===== src/rtl/call_ret_ctrl_pkg.sv =====
// Shared types and sizing helpers for the call/return sequencer and its return stack.
package call_ret_ctrl_pkg;

  // Sequencer state: normal operation, or latched after a stack overflow/underflow.
  typedef enum logic [0:0] {
    RUN   = 1'b0,
    FAULT = 1'b1
  } ctrl_state_t;

  // Bits needed to count 0..entries inclusive (the stack occupancy).
  function automatic int depth_width(input int entries);
    return (entries < 1) ? 1 : $clog2(entries + 1);
  endfunction

  // Bits needed to address one slot of a stack with the given number of entries.
  function automatic int index_width(input int entries);
    return (entries <= 1) ? 1 : $clog2(entries);
  endfunction

endpackage


===== src/rtl/call_ret_ctrl_ret_stack.sv =====
// Parameterised LIFO holding return addresses. Push and pop are ignored when they
// would overflow or underflow, so the caller never corrupts the occupancy count.
module ret_stack
  import call_ret_ctrl_pkg::*;
#(
  parameter int WIDTH = 5,
  parameter int DEPTH = 4,
  localparam int DW   = depth_width(DEPTH)
) (
  input  logic             clk,
  input  logic             rst,
  input  logic             push,
  input  logic             pop,
  input  logic [WIDTH-1:0] din,
  output logic [WIDTH-1:0] top,
  output logic [DW-1:0]    depth,
  output logic             full,
  output logic             empty
);

  // Storage is rounded up to a power of two so the slot index never needs a range check;
  // slots at or beyond DEPTH are never written because full blocks the push first.
  localparam int AW    = index_width(DEPTH);
  localparam int SLOTS = 1 << AW;

  logic [WIDTH-1:0] mem [SLOTS];
  logic [AW-1:0]    wr_idx;
  logic [AW-1:0]    rd_idx;

  assign full   = (depth == DW'(DEPTH));
  assign empty  = (depth == '0);
  assign wr_idx = AW'(depth);
  assign rd_idx = AW'(depth - DW'(1));
  assign top    = empty ? '0 : mem[rd_idx];

  // Occupancy counter and slot array; reset clears both so an empty stack reads as zero.
  always_ff @(posedge clk) begin
    if (rst) begin
      for (int i = 0; i < SLOTS; i++) begin
        mem[i] <= '0;
      end
      depth <= '0;
    end else if (push && !full) begin
      mem[wr_idx] <= din;
      depth       <= depth + DW'(1);
    end else if (pop && !empty) begin
      depth <= depth - DW'(1);
    end
  end

endmodule


===== src/rtl/call_ret_ctrl.sv =====
// Program-counter sequencer: turns decoded call/jump/return/stall requests into the
// PC's jmp/ret controls, maintains the return-address stack, and freezes the PC after
// a stack overflow or underflow until reset.
module call_ret_ctrl
  import call_ret_ctrl_pkg::*;
#(
  parameter int INSTR_ADDR_SIZE = 5,
  parameter int STACK_DEPTH     = 4,
  localparam int DW             = depth_width(STACK_DEPTH)
) (
  input  logic                       clk,
  input  logic                       rst,
  input  logic                       call_req,
  input  logic                       jmp_req,
  input  logic                       ret_req,
  input  logic                       cond_ok,
  input  logic                       stall,
  input  logic [INSTR_ADDR_SIZE-1:0] target,
  input  logic [INSTR_ADDR_SIZE-1:0] pc_cur,
  output logic                       pc_jmp,
  output logic [INSTR_ADDR_SIZE-1:0] pc_jmp_addr,
  output logic                       pc_ret,
  output logic [INSTR_ADDR_SIZE-1:0] pc_ret_addr,
  output logic [DW-1:0]              depth,
  output logic                       stk_full,
  output logic                       stk_empty,
  output logic                       fault
);

  localparam logic [INSTR_ADDR_SIZE-1:0] ONE = INSTR_ADDR_SIZE'(1);

  ctrl_state_t                state;
  logic                       push;
  logic                       pop;
  logic                       go_fault;
  logic [INSTR_ADDR_SIZE-1:0] ret_addr_next;

  // Return address wraps naturally at the address width, so the last slot returns to 0.
  assign ret_addr_next = pc_cur + ONE;

  ret_stack #(
    .WIDTH (INSTR_ADDR_SIZE),
    .DEPTH (STACK_DEPTH)
  ) u_ret_stack (
    .clk   (clk),
    .rst   (rst),
    .push  (push),
    .pop   (pop),
    .din   (ret_addr_next),
    .top   (pc_ret_addr),
    .depth (depth),
    .full  (stk_full),
    .empty (stk_empty)
  );

  // Zero-latency request decode: stall > call > jmp > ret, with faults holding the PC in place.
  always_comb begin
    pc_jmp      = 1'b0;
    pc_ret      = 1'b0;
    pc_jmp_addr = '0;
    push        = 1'b0;
    pop         = 1'b0;
    go_fault    = 1'b0;
    if (rst) begin
      pc_jmp = 1'b0;
    end else if (state == FAULT) begin
      pc_jmp      = 1'b1;
      pc_jmp_addr = pc_cur;
    end else if (stall) begin
      pc_jmp      = 1'b1;
      pc_jmp_addr = pc_cur;
    end else if (call_req && cond_ok) begin
      pc_jmp = 1'b1;
      if (stk_full) begin
        pc_jmp_addr = pc_cur;
        go_fault    = 1'b1;
      end else begin
        pc_jmp_addr = target;
        push        = 1'b1;
      end
    end else if (jmp_req && cond_ok) begin
      pc_jmp      = 1'b1;
      pc_jmp_addr = target;
    end else if (ret_req) begin
      if (stk_empty) begin
        pc_jmp      = 1'b1;
        pc_jmp_addr = pc_cur;
        go_fault    = 1'b1;
      end else begin
        pc_ret = 1'b1;
        pop    = 1'b1;
      end
    end
  end

  // RUN/FAULT state machine; fault is a registered copy so it only rises after the bad edge.
  always_ff @(posedge clk) begin
    if (rst) begin
      state <= RUN;
      fault <= 1'b0;
    end else begin
      case (state)
        RUN: begin
          if (go_fault) begin
            state <= FAULT;
            fault <= 1'b1;
          end
        end
        FAULT: begin
          state <= FAULT;
          fault <= 1'b1;
        end
        default: begin
          state <= FAULT;
          fault <= 1'b1;
        end
      endcase
    end
  end

  // The priority chain never selects a jump and a return together.
  assert property (@(posedge clk) !(pc_jmp && pc_ret));

endmodule


===== config.mk =====
export PLATFORM = ihp-sg13g2
export DESIGN_NAME = call_ret_ctrl
export DESIGN_NICKNAME = d
export VERILOG_FILES = /design/src/rtl/call_ret_ctrl_pkg.sv /design/src/rtl/call_ret_ctrl_ret_stack.sv /design/src/rtl/call_ret_ctrl.sv
export SDC_FILE = /design/constraint.sdc
export NUM_CORES = 1
export LEC_CHECK = 0
export BUFFER_PORTS_ARGS = -buffer_cell sg13g2_buf_2
export CAP_MARGIN = 20
export CORE_MARGIN = 20
export CORE_UTILIZATION = 50
export DETAILED_ROUTE_END_ITERATION = 8
export PLACE_DENSITY = 0.73
export RECOVER_POWER = 100
export SYNTH_ARGS = -nofsm -noshare
export SYNTH_HDL_FRONTEND = slang
export SYNTH_SLANG_ARGS = --single-unit

===== constraint.sdc =====
create_clock -name clk -period 1 [get_ports clk]
set_clock_uncertainty 0.05 [all_clocks]
set_input_delay 0.2 -clock clk [delete_from_list [all_inputs] [get_ports clk]]
set_output_delay 0.2 -clock clk [all_outputs]
set_load 0.02 [all_outputs]

==> impl_summary.txt, run 1 <==
----------------------------------------------------
[Pwr]
  Power Dens Cells ... 516 nW/µm²
  VDD IR max ... between 3 and 4 mV
  Leak pwr ... about 110 nW

[Global routing]
  Antenna violations before repair ... 0
  Number of global-route vias before repair ... around 1700
  Wire length of the first global-routing pass ... a little over 10000 µm
  Sum of overflow across all layers after global routing ... 0
  GRT Resource Usage Total ... 0.0711
  Largest net degree at the start of global routing ... 9

[STA]
  Unrepaired setup endpoints after global routing ... true
  Final cycle utilization of the critical path ... 1.34
  Number of max-fanout violations in the final report ... 0
  Final hold violation count ... 0
  Slack of the critical path ... -0.337 ns
  Maximum clock rate ... around 0.75 GHz
  Worst-case headroom to the max-slew limit ... 0.907
  Final setup violation count ... 37
  Pins Over Slew Limit ... 0
  Transition time of the tightest slew-check pin ... between 0.2 and 0.25 ns
  Final critical-path required period ... 1.34 ns

[Synthesis]
  Post-synth design cell area ... 2820 µm²
  Synthesis Warnings ... 1
  Commonest register cell after synthesis ... sg13g2_dfrbpq_1
  Cell types occupying the most area after synthesis ... sg13g2_dfrbpq_1 (43%), sg13g2_a21oi_1 (6.7%), sg13g2_nor2_1 (6.2%), sg13g2_mux2_1 (5.8%), sg13g2_nor2b_1 (4.8%)
  Fraction of the yosys area taken by sequential cells ... 0.434
  Syn_area_per_cell ... between 15 and 20 µm²
  Seq cells post-synth ... 25
  Number of instances in the synthesized netlist ... around 190
  Post-synthesis cell type with the largest combined area ... sg13g2_dfrbpq_1
  Cell variety after synth ... 32
  Area share of the leading cell type in the synthesized netlist ... 0.434

[Floorplanning]
  Overall die width ... 115 µm
  Y dimension of the die ... about 120 µm
  Core area ... roughly 5400 µm²
  Number of rows created at floorplan ... 19
  Initial standard-cell utilization of the core ... 0.525
  Total Die Area ... 13300 µm²
  Boundary pin count ... 35
  # Taps ... 0

[Cells and area]
  Number of antenna diodes ... 0
  Final design utilization ... 0.794
  Storage cell area ... between 1000 and 1500 µm²
  Area taken by multi-input logic gates ... 1610 µm²
  Final net count ... ~320
  Layout Area Growth over Synthesis ... 51.2%
  Final standard cell count with taps included and fillers excluded ... 301
  Share of post-route cells with drive strength above 1 ... 0.365
  Final design instance area without fill ... 4270 µm²
  # fillers ... 203

[Worst setup path]
  Element type at the critical path end ... output pin
  Category of the worst setup path launch point ... flop
  Setup slack on the worst flop-to-flop path ... -0.15 ns
  Worst flop-to-flop path startpoint ... u_ret_stack.depth[1]
  Length in cells of the worst reg-to-reg path ... 6
  Biggest fanout along the worst timing path ... 7
  Worst EP arrival ... between 1 and 1.5 ns
  Required time worst endpoint ... between 0.7 and 0.8 ns
  RR Endpoint ... u_ret_stack.depth[1]
  Start-to-end type of the worst setup path ... flop to output pin

[CTS]
  Clock network latency to the later pin of the worst-skew pair ... approximately 0.20 ns
  Master cell of the clock root buffer ... sg13g2_buf_4
  # hold bufs at CTS ... 0
  H-Tree Level Count ... 2
  Clock slew at the register clock pins of the worst setup and hold paths ... approximately 0.05 ns
  Total clock buffers created by CTS ... 5
  Total clock sinks ... 25
  CTS max path bufs ... 2
  TritonCTS clock tree ... done

[Route]
  Iter 0 DRT Violations ... approximately 120
  Final Routed Wirelength ... around 7000 µm
  Wire per inst ... 23.4 µm
  Total DRC errors in the routed layout ... 0
  DRT Pass-1 Iters ... 4
  Detail Route Antenna Nets ... 0
  Vias after detailed routing ... 1696
  Number of vias per cell after detailed routing ... around 5.6

[Place]
  Placed instance area ... between 3000 and 4000 µm²
  Routability congestion estimate from global placement ... ~0.57
  Total half-perimeter wirelength after legalization and detailed placement ... 4810 µm
  Count of buffers inserted at the top-level ports ... 34
  Placed insts ... 279

[Run]
  Max-cap violation count ... 0

[Run status]
  Violations in the final reports ... negative setup slack
  Outcome ... finished, violations left

[Worst hold path]
  Class of the tightest hold or removal check ... input port to flop
  Hold Path Cell Cnt ... 3
  Startpoint of the worst hold path ... stall
  Endpoint, Worst Hold ... fault

----------------------------------------------------
## worst max-delay path, cell delays in order, from the launching register on
cell	delay [ns]
sg13g2_dfrbpq_2	0.21
sg13g2_or3_1	0.19
sg13g2_inv_2	0.04
sg13g2_a21o_2	0.14
sg13g2_nand3_1	0.12
sg13g2_a21oi_2	0.10
sg13g2_buf_8	0.10
## cells in the final DEF, fill, tap and decap left out, types with 3 or more instances in the layout
master            n
sg13g2_nor3_2     7
sg13g2_tiehi     25
sg13g2_nand2b_1   6
sg13g2_o21ai_1    6
sg13g2_buf_2     32
sg13g2_nor3_1     4
sg13g2_a221oi_1   5
sg13g2_nor2_2    11
sg13g2_xnor2_1    3
sg13g2_nand2_1    6
sg13g2_inv_2      3
sg13g2_nor2b_1   13
sg13g2_inv_1      5
sg13g2_nand3_1    7
sg13g2_a21oi_2   15
sg13g2_a22oi_1    5
sg13g2_dfrbpq_2   4
sg13g2_nand4_1    3
sg13g2_a21oi_1    6
sg13g2_and2_1     7
sg13g2_buf_1     41
sg13g2_buf_8     18
sg13g2_mux2_1     9
sg13g2_dfrbpq_1  21
sg13g2_nor2_1    14
sg13g2_buf_4      9
## per-layer routing
layer,vias to the layer above,routed length [µm],global-route usage,share of wire
Metal1,869,-,-,-
Metal2,769,3730,0.182,0.53
Metal3,58,2860,0.111,0.41
Metal4,0,442,0,0.063
Metal5,-,0,0,0
## synthesized netlist by cell type (2+ instances only)
cell	number
sg13g2_xnor2_1	3
sg13g2_mux2_1	9
sg13g2_nand4_1	3
sg13g2_or2_1	2
sg13g2_dfrbpq_1	25
sg13g2_inv_1	5
sg13g2_a21oi_1	21
sg13g2_nand2_1	7
sg13g2_and4_1	2
sg13g2_nand3_1	7
sg13g2_nor2b_1	15
sg13g2_a221oi_1	5
sg13g2_nor3_1	11
sg13g2_o21ai_1	6
sg13g2_buf_2	3
sg13g2_buf_4	3
sg13g2_and2_1	7
sg13g2_nand2b_1	6
sg13g2_a22oi_1	5
sg13g2_buf_1	7
sg13g2_nor2_1	24
## sequential cells by signal (all words and copies together), names as in the netlist
name	flops
u_ret_stack.mem	20
fault	1
state	1
u_ret_stack.depth	3
## layout make-up
class                   instances  area share
multi-input cells             141       0.377
flip-flops and latches         25       0.289
repair buffers                 96       0.261
tie cells                      25      0.0425
clock buffers                   5      0.0170
inverters                       6      0.0102
clock inverters                 3     0.00382
## cell families (layout without fill, tap and decap cells)
kind of cell           count (synthesis)  count (layout)  synth area share
AO/OA/AOI/OAI                         39              39             0.141
flip-flops                            25              25             0.434
other                                  1              25           0.00257
multiplexers                           9               9            0.0578
AND/OR/NAND/NOR                       89              89             0.280
buffers and inverters                 20             110            0.0636
XOR/XNOR                               4               4            0.0206
## how the worst max path moves through the flow
stage	slack [ns]	startpoint	to	cells past startpoint
finish	-0.34	u_ret_stack.depth[1]	pc_jmp_addr[3]	6
floorplan	-0.16	u_ret_stack.depth[0]	pc_jmp_addr[0]	7
global placement	-0.14	call_req	u_ret_stack.mem[1][2]	6
CTS	-0.30	u_ret_stack.depth[0]	pc_jmp_addr[4]	6
detailed placement	-0.16	call_req	pc_jmp_addr[3]	6
global route	-0.42	u_ret_stack.depth[1]	pc_jmp_addr[0]	6
## stage by stage
| stage | worst slack, ns | power, mW | hold WS (ns) | setup TNS (ns) |
|---|---|---|---|---|
| after floorplan | -0.161 | 1.59 | 0.228 | -1.39 |
| after global placement | -0.139 | 1.69 | 0.241 | -2.54 |
| after detailed placement | -0.156 | 1.70 | 0.249 | -2.86 |
| after CTS | -0.303 | 2.18 | 0.188 | -4.19 |
| after global routing | -0.424 | 2.29 | 0.204 | -8.02 |
| final | -0.337 | 2.20 | 0.195 | -5.42 |
## power breakdown
part | total [mW] | switching (mW) | internal [mW]
Sequential | 1.39 | 0.00960 | 1.38
Combinational | 0.394 | 0.204 | 0.189
Clock | 0.424 | 0.230 | 0.194
Total | 2.20 | 0.444 | 1.76
## what timing repair did
action                                 4_1_cts  5_1_grt
setup buffers                                9        9
resized for setup                           34       34
endpoints found under the hold margin        0        0
setup endpoints to repair                   37       40
gates cloned                                 0        0
pin swaps                                   18       17
No activity file was read; power rests on OpenSTA's default activity.
==> run 2: changes to the inputs <==
--- a/config.mk
+++ b/config.mk
@@ -7,11 +7,15 @@
 export LEC_CHECK = 0
 export BUFFER_PORTS_ARGS = -buffer_cell sg13g2_buf_2
 export CAP_MARGIN = 20
+export CELL_PAD_IN_SITES_DETAIL_PLACEMENT = 0
+export CELL_PAD_IN_SITES_GLOBAL_PLACEMENT = 1
 export CORE_MARGIN = 20
-export CORE_UTILIZATION = 50
+export CORE_UTILIZATION = 39
+export CTS_BUF_LIST = sg13g2_buf_16
 export DETAILED_ROUTE_END_ITERATION = 8
 export PLACE_DENSITY = 0.73
 export RECOVER_POWER = 100
+export SETUP_SLACK_MARGIN = 0.1
 export SYNTH_ARGS = -nofsm -noshare
 export SYNTH_HDL_FRONTEND = slang
 export SYNTH_SLANG_ARGS = --single-unit
==> impl_summary.txt, run 2 (same netlist as run 1, synthesis figures left out) <==
----------------------------------------------------
[Run status]
  Outcome ... finished, violations left
  Violations in the final reports ... negative setup slack

[Worst setup path]
  Worst EP arrival ... 1.04 ns
  Start-to-end type of the worst setup path ... flop to output pin
  Critical path launch point ... u_ret_stack.depth[1]
  Category of the worst setup path launch point ... flop
  RR Endpoint ... u_ret_stack.mem[0][3]
  Required time worst endpoint ... between 0.7 and 0.8 ns
  Biggest fanout along the worst timing path ... 7
  Element type at the critical path end ... output pin
  Crit path capture ... pc_jmp_addr[3]
  Length in cells of the worst reg-to-reg path ... 8
  Setup slack on the worst flop-to-flop path ... -0.17 ns
  Worst flop-to-flop path startpoint ... u_ret_stack.depth[1]

[STA]
  Maximum clock rate ... ~0.77 GHz
  Pins Over Slew Limit ... 0
  Slack of the critical path ... -0.294 ns
  Final setup violation count ... 36
  Final cycle utilization of the critical path ... 1.29
  Unrepaired setup endpoints after global routing ... true
  Final critical-path required period ... roughly 1.3 ns
  Worst-case headroom to the max-slew limit ... 0.905
  Transition time of the tightest slew-check pin ... between 0.2 and 0.25 ns
  Number of max-fanout violations in the final report ... 0
  Final hold violation count ... 0

[Route]
  Final Routed Wirelength ... 7090 µm
  Wire per inst ... roughly 23 µm
  Number of vias per cell after detailed routing ... 5.33
  Wire length on Metal4 ... 116 µm
  Wire length on Metal2 ... 4130 µm
  Total DRC errors in the routed layout ... 0
  Sum of Metal3 wire segment lengths after detailed routing ... about 2800 µm
  Detail Route Antenna Nets ... 0
  DRT Pass-1 Iters ... 4
  Vias after detailed routing ... 1642
  Iter 0 DRT Violations ... 70

[Pwr]
  VDD IR max ... between 5 and 6 mV
  Leak pwr ... roughly 170 nW
  Power Dens Cells ... 632 nW/µm²
  Power after layout ... 2.87 mW

[CTS]
  Master cell of the clock root buffer ... sg13g2_buf_16
  Clock network latency to the later pin of the worst-skew pair ... 0.14 ns
  Total clock buffers created by CTS ... 5
  TritonCTS clock tree ... done
  H-Tree Level Count ... 2
  # hold bufs at CTS ... 0
  CTS max path bufs ... 2
  Total clock sinks ... 25
  Clock slew at the register clock pins of the worst setup and hold paths ... 0.02 ns

[Cells and area]
  Area taken by multi-input logic gates ... ~1600 µm²
  Share of post-route cells with drive strength above 1 ... 0.351
  Commonest non-fill, non-tap cell in the layout ... sg13g2_buf_1
  # fillers ... 342
  Final standard cell count with taps included and fillers excluded ... just over 300
  Layout Area Growth over Synthesis ... 60.9%
  Largest register by flop count ... u_ret_stack.mem
  Number of flip-flops in the largest register ... 20
  Registers with the highest flip-flop counts ... u_ret_stack.mem x20, u_ret_stack.depth x3
  Number of antenna diodes ... 0
  Storage cell area ... around 1200 µm²
  Final net count ... ~320
  Most frequent cells in the layout ... sg13g2_buf_1 (47), sg13g2_buf_2 (28), sg13g2_tiehi (25), sg13g2_buf_8 (24), sg13g2_dfrbpq_1 (21)

[Place]
  Placed insts ... ~280
  Count of buffers inserted at the top-level ports ... 34
  Routability congestion estimate from global placement ... around 0.54
  Total half-perimeter wirelength after legalization and detailed placement ... around 5200 µm

[Floorplanning]
  Total Die Area ... roughly 16000 µm²
  Y dimension of the die ... between 100 and 150 µm
  # Taps ... 0
  Boundary pin count ... 35
  Initial standard-cell utilization of the core ... 0.421
  Core area ... between 6000 and 7000 µm²
  Number of rows created at floorplan ... 21
  Overall die width ... ~130 µm

[Global routing]
  Wire length of the first global-routing pass ... approximately 11000 µm
  Sum of overflow across all layers after global routing ... 0
  Antenna violations before repair ... 0
  Largest net degree at the start of global routing ... 9
  Number of global-route vias before repair ... ~1700
  GRT Resource Usage Total ... 0.0623

[Run]
  Max-cap violation count ... 0

[Worst hold path]
  Class of the tightest hold or removal check ... flop to flop

----------------------------------------------------
-- run 2: per-layer routing --
metal,track usage,up-vias,share of wire
Metal2,0.166,737,0.58
Metal5,0,-,0
Metal1,-,880,-
Metal3,0.0928,25,0.40
Metal4,0,0,0.016
-- run 2: critical path, stage by stage, from the launching register on --
cell             delay, ns
sg13g2_dfrbpq_2       0.19
sg13g2_or3_1          0.19
sg13g2_inv_2          0.04
sg13g2_a21o_2         0.14
sg13g2_nand3_1        0.13
sg13g2_a21oi_2        0.11
sg13g2_buf_8          0.10
-- run 2: per-stage QoR --
step / hold slack (ns) / instance area [µm²] / TNS (ns) / setup slack, ns / utilization
floorplan: 0.227 / 3090 / -1.42 / -0.161 / -
global placement: 0.237 / 3720 / -3.12 / -0.141 / 0.554
detailed placement: 0.248 / 3720 / -3.93 / -0.180 / 0.554
CTS: 0.253 / 4310 / -3.45 / -0.245 / 0.642
global route: 0.267 / 4540 / -6.76 / -0.358 / 0.677
finish: 0.252 / 4540 / -4.57 / -0.294 / 0.677
-- run 2: power by group --
part / switching (mW) / internal, mW
combinational: 0.206 / 0.209
clock: 0.323 / 0.738
sequential: 0.00979 / 1.38
-- run 2: worst min path at each step --
stage / start / end / slack (ns) / cells after the start
2_1_floorplan: u_ret_stack.mem[2][4] / u_ret_stack.mem[2][4] / 0.23 / 2
3_3_place_gp: u_ret_stack.mem[3][0] / u_ret_stack.mem[3][0] / 0.24 / 2
3_5_place_dp: u_ret_stack.mem[1][4] / u_ret_stack.mem[1][4] / 0.25 / 2
4_1_cts: u_ret_stack.mem[3][2] / u_ret_stack.mem[3][2] / 0.25 / 2
5_1_grt: u_ret_stack.mem[3][1] / u_ret_stack.mem[3][1] / 0.27 / 2
6_report: u_ret_stack.mem[1][3] / u_ret_stack.mem[1][3] / 0.25 / 2
-- run 2: area by class of cell --
type / count / share of cell area
Timing Repair Buffer: 103 / 0.275
Clock buffer: 5 / 0.0499
Clock inverter: 3 / 0.00360
Sequential cell: 25 / 0.271
Tie cell: 25 / 0.0400
Multi-Input combinational cell: 141 / 0.352
Inverter: 6 / 0.00799
-- run 2: what timing repair did --
item,in CTS,in global routing
setup buffers,12,4
setup endpoints to repair,40,40
pin swaps,22,14
gates resized for setup,35,25
==> run 3: changes to the inputs <==
--- a/config.mk
+++ b/config.mk
@@ -11,7 +11,7 @@
 export CELL_PAD_IN_SITES_GLOBAL_PLACEMENT = 1
 export CORE_MARGIN = 20
 export CORE_UTILIZATION = 39
-export CTS_BUF_LIST = sg13g2_buf_16
+export CTS_BUF_LIST = sg13g2_buf_8 sg13g2_buf_16
 export DETAILED_ROUTE_END_ITERATION = 8
 export PLACE_DENSITY = 0.73
 export RECOVER_POWER = 100
==> impl_summary.txt, run 3 (same netlist as run 1, synthesis figures left out) <==
----------------------------------------------------
[Run status]
  Outcome ... finished, violations left
  Violations in the final reports ... negative setup slack

[Worst hold path]
  Startpoint of the worst hold path ... u_ret_stack.mem[3][0]
  Class of the tightest hold or removal check ... flop to flop
  Hold Path Cell Cnt ... 2
  Endpoint, Worst Hold ... u_ret_stack.mem[3][0]

[STA]
  Number of max-fanout violations in the final report ... 0
  Pins Over Slew Limit ... 0
  Tightest hold margin ... between 0.2 and 0.3 ns
  Final setup violation count ... 32
  Final critical-path required period ... between 1 and 1.5 ns
  Final hold violation count ... 0
  Sum of negative setup slack ... -4.24 ns
  Maximum clock rate ... roughly 0.8 GHz
  Unrepaired setup endpoints after global routing ... true
  Final cycle utilization of the critical path ... 1.29
  Transition time of the tightest slew-check pin ... between 0.2 and 0.25 ns
  Worst-case headroom to the max-slew limit ... 0.905
  Slack of the critical path ... -0.287 ns

[Floorplanning]
  Core area ... between 6000 and 7000 µm²
  Initial standard-cell utilization of the core ... 0.421
  Y dimension of the die ... between 100 and 150 µm
  Total Die Area ... between 15000 and 20000 µm²
  # Taps ... 0
  Overall die width ... around 130 µm
  Boundary pin count ... 35
  Number of rows created at floorplan ... 21

[Place]
  Count of buffers inserted at the top-level ports ... 34
  Setup slack after placement ... -0.180 ns
  Placed insts ... approximately 280
  Total half-perimeter wirelength after legalization and detailed placement ... roughly 5200 µm
  Placed instance area ... approximately 3700 µm²
  Routability congestion estimate from global placement ... 0.541

[Worst setup path]
  Element type at the critical path end ... output pin
  Peak per-stage delay on the critical path ... ~0.2 ns
  Required time worst endpoint ... between 0.7 and 0.8 ns
  Chain of cells forming the critical path ... or3_1 -> inv_2 -> a21o_2 -> nand3_1 -> a21oi_2 -> buf_8
  Setup slack on the worst flop-to-flop path ... -0.17 ns
  Slowest cell on the critical path ... sg13g2_dfrbpq_2
  Category of the worst setup path launch point ... flop
  Length in cells of the worst reg-to-reg path ... 8
  Biggest fanout along the worst timing path ... 7
  RR Endpoint ... u_ret_stack.mem[0][3]
  Start-to-end type of the worst setup path ... flop to output pin
  Worst flop-to-flop path startpoint ... u_ret_stack.depth[0]
  Worst EP arrival ... between 1 and 1.5 ns

[CTS]
  Master cell of the clock root buffer ... sg13g2_buf_8
  TritonCTS clock tree ... done
  Clock network latency to the later pin of the worst-skew pair ... 0.15 ns
  Clock slew at the register clock pins of the worst setup and hold paths ... around 0.030 ns
  H-Tree Level Count ... 2
  CTS max path bufs ... 2
  Total clock sinks ... 25
  # hold bufs at CTS ... 0
  Total clock buffers created by CTS ... 5

[Cells and area]
  Commonest non-fill, non-tap cell in the layout ... sg13g2_buf_1
  Largest register by flop count ... u_ret_stack.mem
  Final design utilization ... 0.646
  Registers with the highest flip-flop counts ... u_ret_stack.mem x20, u_ret_stack.depth x3
  Number of antenna diodes ... 0
  Most frequent cells in the layout ... sg13g2_buf_1 (42), sg13g2_buf_2 (33), sg13g2_buf_8 (26), sg13g2_tiehi (25), sg13g2_dfrbpq_1 (21)
  Final net count ... 321
  Final design instance area without fill ... 4330 µm²
  Layout Area Growth over Synthesis ... 53.5%
  Final standard cell count with taps included and fillers excluded ... 305
  Number of flip-flops in the largest register ... 20
  Share of post-route cells with drive strength above 1 ... 0.338

[Route]
  Vias after detailed routing ... roughly 1600
  Total DRC errors in the routed layout ... 0
  Wire length on Metal4 ... roughly 84 µm
  Wire per inst ... 22.3 µm
  Sum of Metal3 wire segment lengths after detailed routing ... ~2800 µm
  DRT Pass-1 Iters ... 4
  Number of vias per cell after detailed routing ... 5.25
  Iter 0 DRT Violations ... approximately 70
  Wire length on Metal2 ... 3930 µm
  Detail Route Antenna Nets ... 0
  Final Routed Wirelength ... ~6800 µm

[Global routing]
  Number of global-route vias before repair ... between 1500 and 2000
  Wire length of the first global-routing pass ... approximately 11000 µm
  Sum of overflow across all layers after global routing ... 0
  Antenna violations before repair ... 0
  Largest net degree at the start of global routing ... 9
  GRT Resource Usage Total ... 0.0605

[Pwr]
  Leak pwr ... 181 nW
  Power after layout ... 2.45 mW
  Power Dens Cells ... between 500 and 600 nW/µm²
  VDD IR max ... ~5 mV

[Run]
  Max-cap violation count ... 0

----------------------------------------------------
==> run 3: worst max-delay path, delay by kind of cell (launching register included) <==
kind | cells | cell delay, ns
flip-flops | 1 | 0.20
AO/OA/AOI/OAI | 2 | 0.25
AND/OR/NAND/NOR | 2 | 0.30
buffers and inverters | 2 | 0.14
==> run 3: repair_timing <==
item                                    CTS  global route
setup buffers                             9             4
gates resized for setup                  24            25
gates cloned                              0             0
pin swaps                                16            12
endpoints found under the setup margin   40            40
==> run 3: per-layer routing <==
layer,GRT usage,vias to the layer above,part of all wire
Metal1,-,876,-
Metal2,0.155,707,0.58
Metal3,0.0939,18,0.41
Metal4,0.000900,0,0.012
Metal5,0,-,0
==> run 3: area by class of cell <==
type                       instances  area [µm²]
timing repair buffer             100        1190
tie                               25         181
multi-input combinational        141        1560
clock buffer                       5         118
inverter                           6        36.3
fill                             355        2370
sequential                        25        1230
clock inverter                     3        16.3
==> run 3: worst max path at each step <==
stage	slack [ns]	startpoint	endpoint	cells after the start
after detailed placement	-0.18	call_req	pc_jmp_addr[1]	6
after global placement	-0.14	call_req	pc_jmp_addr[1]	6
final	-0.29	u_ret_stack.depth[0]	pc_jmp_addr[3]	6
after CTS	-0.26	u_ret_stack.depth[1]	pc_jmp_addr[1]	6
after global routing	-0.35	u_ret_stack.depth[0]	pc_jmp_addr[3]	6
after floorplan	-0.16	u_ret_stack.depth[0]	pc_jmp_addr[0]	7
==> run 3: where the power goes <==
group          switching [mW]  internal, mW
combinational           0.201         0.206
clock                   0.270         0.379
sequential            0.00928          1.38
total                   0.481          1.97
